`src/rtl/dfc_sender.sv`:
```
// dfc_sender: transmit end of a delayed-flow-control link, 2-entry skid buffer feeding a
// registered valid/data pipeline. Define DFC_SENDER_DGATE_EN to zero p_data when p_vld is low.
module dfc_sender #(
    parameter int unsigned width      = 8,
    parameter int unsigned out_stages = 1,
    parameter int unsigned fc_stages  = 1
) (
    input  logic             clk,
    input  logic             reset,
    input  logic             c_srdy,
    output logic             c_drdy,
    input  logic [width-1:0] c_data,
    output logic             p_vld,
    output logic [width-1:0] p_data,
    input  logic             p_fc
);

    // Both pipelines need at least one flop.
    localparam int unsigned OS = (out_stages < 1) ? 1 : out_stages;
    localparam int unsigned FS = (fc_stages < 1) ? 1 : fc_stages;

    logic [width-1:0] r_mem [2];
    logic             r_wr_ptr;
    logic             r_rd_ptr;
    logic [1:0]       r_occ;
    logic             r_drdy;
    logic [FS-1:0]    r_fc;
    logic [OS-1:0]    r_vld;
    logic [width-1:0] r_data [OS];

    logic             w_push;
    logic             w_pop;
    logic             w_fc_q;
    logic [1:0]       w_occ_next;
    logic [width-1:0] w_stage0_data;

    assign w_fc_q = r_fc[FS-1];
    assign w_push = c_srdy & r_drdy;
    assign w_pop  = ~w_fc_q & (r_occ != 2'd0);

    always_comb begin
        w_occ_next = r_occ;
        case ({w_push, w_pop})
            2'b10:   w_occ_next = r_occ + 2'd1;
            2'b01:   w_occ_next = r_occ - 2'd1;
            default: w_occ_next = r_occ;
        endcase
    end

    always_comb begin
`ifdef DFC_SENDER_DGATE_EN
        w_stage0_data = w_pop ? r_mem[r_rd_ptr] : '0;
`else
        w_stage0_data = w_pop ? r_mem[r_rd_ptr] : r_data[0];
`endif
    end

    // Skid buffer; c_drdy looks ahead at next occupancy so a push can never overflow.
    always_ff @(posedge clk or posedge reset) begin
        if (reset) begin
            r_mem[0] <= '0;
            r_mem[1] <= '0;
            r_wr_ptr <= 1'b0;
            r_rd_ptr <= 1'b0;
            r_occ    <= 2'd0;
            r_drdy   <= 1'b0;
        end else begin
            if (w_push) begin
                r_mem[r_wr_ptr] <= c_data;
                r_wr_ptr        <= ~r_wr_ptr;
            end
            if (w_pop) begin
                r_rd_ptr <= ~r_rd_ptr;
            end
            r_occ  <= w_occ_next;
            r_drdy <= (w_occ_next < 2'd2);
        end
    end

    // Flow-control pipeline resets to "stopped".
    always_ff @(posedge clk or posedge reset) begin
        if (reset) begin
            r_fc <= '1;
        end else begin
            r_fc[0] <= p_fc;
            for (int i = 1; i < int'(FS); i++) begin
                r_fc[i] <= r_fc[i-1];
            end
        end
    end

    always_ff @(posedge clk or posedge reset) begin
        if (reset) begin
            r_vld <= '0;
            for (int i = 0; i < int'(OS); i++) begin
                r_data[i] <= '0;
            end
        end else begin
            r_vld[0]  <= w_pop;
            r_data[0] <= w_stage0_data;
            for (int i = 1; i < int'(OS); i++) begin
                r_vld[i]  <= r_vld[i-1];
                r_data[i] <= r_data[i-1];
            end
        end
    end

    assign c_drdy = r_drdy;
    assign p_vld  = r_vld[OS-1];
    assign p_data = r_data[OS-1];

endmodule

```
`config.mk`:
```
export PLATFORM = ihp-sg13g2
export DESIGN_NAME = dfc_sender
export DESIGN_NICKNAME = d
export VERILOG_FILES = /design/src/rtl/dfc_sender.sv
export SDC_FILE = /design/constraint.sdc
export NUM_CORES = 1
export LEC_CHECK = 0
export ABC_AREA = 1
export BUFFER_PORTS_ARGS = -buffer_cell sg13g2_buf_2
export CAP_MARGIN = 40
export CORE_MARGIN = 25
export CORE_UTILIZATION = 59
export DETAILED_ROUTE_END_ITERATION = 10
export PLACE_DENSITY = 0.94
export SKIP_LAST_GASP = 1
export SLEW_MARGIN = 30
export SYNTH_ARGS = -nofsm -noshare
export SYNTH_HDL_FRONTEND = slang
export SYNTH_SLANG_ARGS = --single-unit
```
`constraint.sdc`:
```
create_clock -name clk -period 1.95 [get_ports clk]
set_clock_uncertainty 0.2 [all_clocks]
set_input_delay 0.0975 -clock clk [delete_from_list [all_inputs] [get_ports clk]]
set_output_delay 0.0975 -clock clk [all_outputs]
set_load 0.05 [all_outputs]
```
==> flow_metrics.env <==
export IMPL_place_area_mm2=0.002653
export IMPL_antenna_left=0
export IMPL_gp_congestion=0.4736
export IMPL_synth_area_per_cell_um2=17.77
export IMPL_critPathLaunchType="input port"
export IMPL_crit_required_ns=1.87
export IMPL_synth_main_ff_cell="dfrbpq_1"
export IMPL_crit_slowest_cell="dlygate4sd3_1"
export IMPL_rrSetupSlack_ns=0.69
export IMPL_h_tree_depth=3
export IMPL_avgRoutedWirePerCell_um=22.78
export IMPL_synth_cell_types=19
export IMPL_io_pins=22
export IMPL_status="complete, no violations"
export IMPL_netlist_area_mm2=0.002469
export IMPL_netlist_instances=139
export IMPL_holdWs_ns=0.1024
export IMPL_finalSetupTns_ns=0
export IMPL_fin_crit_sh_pct=68.48
export IMPL_grt_max_degree=9
export IMPL_synthDominantCellAreaShare_pct=61.50
export IMPL_vias=1088
export IMPL_yosys_area_top_type="dfrbpq_1"
export IMPL_drive_gt1_share_pct=19.05
export IMPL_clk_path_buf_depth=2
export IMPL_hold_path_class="flip-flop to flip-flop"
export IMPL_dieWidth_um=114.7
export IMPL_core_area_mm2=0.003861
export IMPL_grt_setup_unrepaired="false"
export IMPL_ff2ff_path_depth=5
export IMPL_cts_tree="built"
export IMPL_setup_viol=0
export IMPL_max_freq_ghz=0.7489
export IMPL_finish_instance_area_mm2=0.002936
export IMPL_dp_cells=167
export IMPL_grt_use_metal3_pct=7.286
export IMPL_ys_top_cells_by_count="dfrbpq_1 (31), nand2_1 (25), o21ai_1 (24)"
export IMPL_p_leak_nw=78.99
export IMPL_total_power_mw=2.330
export IMPL_cts_buffers=9
export IMPL_dp_worst_setup_slack_ns=0.8128
export IMPL_worst_slack_ns=0.6146
export IMPL_wl_um=4305
export IMPL_antenna_cells=0
export IMPL_hpwl_um=3112
export IMPL_ys_warn_count=1
export IMPL_drv_fanout=0
export IMPL_grt_busiest_layer="Metal2"
export IMPL_cts_resized=0
export IMPL_drc=0
export IMPL_use_metal2_pct=13.48
export IMPL_synth_area_leaders="dfrbpq_1 (61%), o21ai_1 (8.8%), nand2_1 (7.3%)"
export IMPL_cp_slowest_stage_delay_ns=0.40
export IMPL_min_period_ns=1.335
export IMPL_tap_cells=0
export IMPL_power_frac_comb_pct=31.7
export IMPL_clockPowerShare_pct=9.7
export IMPL_cts_root_buf="buf_2"
export IMPL_die_area_mm2=0.01315
export IMPL_ys_ff_latch=31
export IMPL_drt_first_pass_iters=4
export IMPL_path_cells="dlygate4sd3_1 > buf_2 > nand2_2 > inv_4 > nand2b_2 > o21ai_1 > dlygate4sd3_1"
export IMPL_drv_slew=0
export IMPL_clk_pin_slew_ns=0.05
export IMPL_holdBufCountCts=12
export IMPL_cap_violations=0
export IMPL_irDropWorstVdd_mv=4.664
export IMPL_hold_path_end="r_mem[0]"
export IMPL_areaGrowthSynthToFinish_pct=18.88
export IMPL_r2r_end="r_mem[11]"
export IMPL_avgViaCountPerCell=5.757
export IMPL_grt_pass1_wl_um=6962
export IMPL_fin_cells=189
export IMPL_initial_utilization_pct=63.96
export IMPL_yosysMostFrequentCell="dfrbpq_1"
export IMPL_arrival_ns=1.25
export IMPL_nets=202
export IMPL_worstHoldStart="r_mem[0]"
export IMPL_p_int_mw=1.625
export IMPL_die_y_um=114.7
export IMPL_gr_total_overflow=0
export IMPL_sw_frac_of_total_pct=30.25
export IMPL_clkSinkCount=31
export IMPL_grt_pass1_vias=1084
export IMPL_crit_top_cell="dlygate4sd3_1"
export IMPL_worst_pin_slew_ns=0.2265
export IMPL_num_rows=16
export IMPL_grt_use_total_pct=5.027
export IMPL_seq_power_share_pct=58.6
export IMPL_worst_setup_path_type="input port to flip-flop"
export IMPL_port_buffers=21
export IMPL_end_kind="flip-flop"
export IMPL_use_metal4_pct=0.1108
export IMPL_hold_viol_final=0
export IMPL_power_switching_uw=704.8
export IMPL_worst_path_max_fanout=5
export IMPL_antenna_found_initial=0
export IMPL_min_path_cells=2
export IMPL_post_route_util_pct=76.03
export IMPL_timing_rr_start="c_drdy"
export IMPL_drt_iter0_markers=67
export IMPL_postCtsSetupRepairBufs=0
export IMPL_timing_slew_headroom_pct=90.97
export IMPL_synth_nets=151
export IMPL_seq_area_frac_synth_pct=61.50
export IMPL_power_density_mw_per_mm2=793.5
export IMPL_worstSkewPairLatency_ns=0.23
power groups by stage:
stage	registers, mW	clock network [mW]	logic, mW
final	1.36	0.227	0.738
after global routing	1.39	0.251	0.813
after CTS	1.36	0.226	0.733
after detailed placement	1.38	0	0.702
after global placement	1.36	0	0.675
after floorplan	1.50	0	0.401
cell families (layout without fill, tap and decap cells):
logic type      count (synthesis)  after routing  synth area share [%]
compound gates                 34             34                 12.49
buf+inv                        20             70                 7.421
simple gates                   50             50                 16.24
flops                          31             31                 61.50
xor+xnor                        4              4                 2.351
placed cells by master, fill, tap and decap left out:
master and n:
inv_4 1, nor2b_1 1, inv_1 14, o21ai_1 24, buf_1 12, nand3_1 1, dfrbpq_1 31, nand2b_1 8
nor2b_2 1, xnor2_1 3, nand2_1 25, nand2_2 2, dlygate4sd3_1 12, a21oi_1 10, inv_2 1, xor2_1 1
nand2b_2 1, buf_2 30, nor2_1 11
routing by layer:
layer | routed length, um | share of wire [%] | vias up
Metal5 | 0 | 0 | -
Metal2 | 2279 | 53 | 503
Metal4 | 101 | 2.3 | 0
Metal3 | 1924 | 45 | 21
Metal1 | - | - | 564
worst max path at each step:
stage,startpoint,to,slack [ns]
after global routing,c_srdy,r_mem[11],0.59
after detailed placement,c_drdy,r_mem[10],0.81
after floorplan,c_drdy,r_mem[10],0.87
after CTS,c_srdy,r_mem[11],0.67
final,c_srdy,r_mem[11],0.61
after global placement,reset,p_data[1],0.88
worst max-delay path, delay by kind of cell:
| kind | cells | cell delay, ns |
|---|---|---|
| buffers and inverters | 4 | 0.87 |
| AOI/OAI and AO/OA | 1 | 0.12 |
| and+or+nand+nor | 2 | 0.17 |
flip-flops by register name, summed over array words and instances, names as in the netlist:
signal / flops
c_drdy: 1
p_data: 8
p_vld: 1
r_fc: 1
r_mem: 16
r_occ: 2
r_rd_ptr: 1
r_wr_ptr: 1
final cells by class:
class                      instances  area [um2]
clock inverter                     1       5.443
clock buffer                       9       81.65
fill                             155       925.3
sequential                        31        1519
timing repair buffer              45       473.6
inverter                          15       88.91
multi-input combinational         88       767.5
No activity file was read; power rests on OpenSTA's default activity.
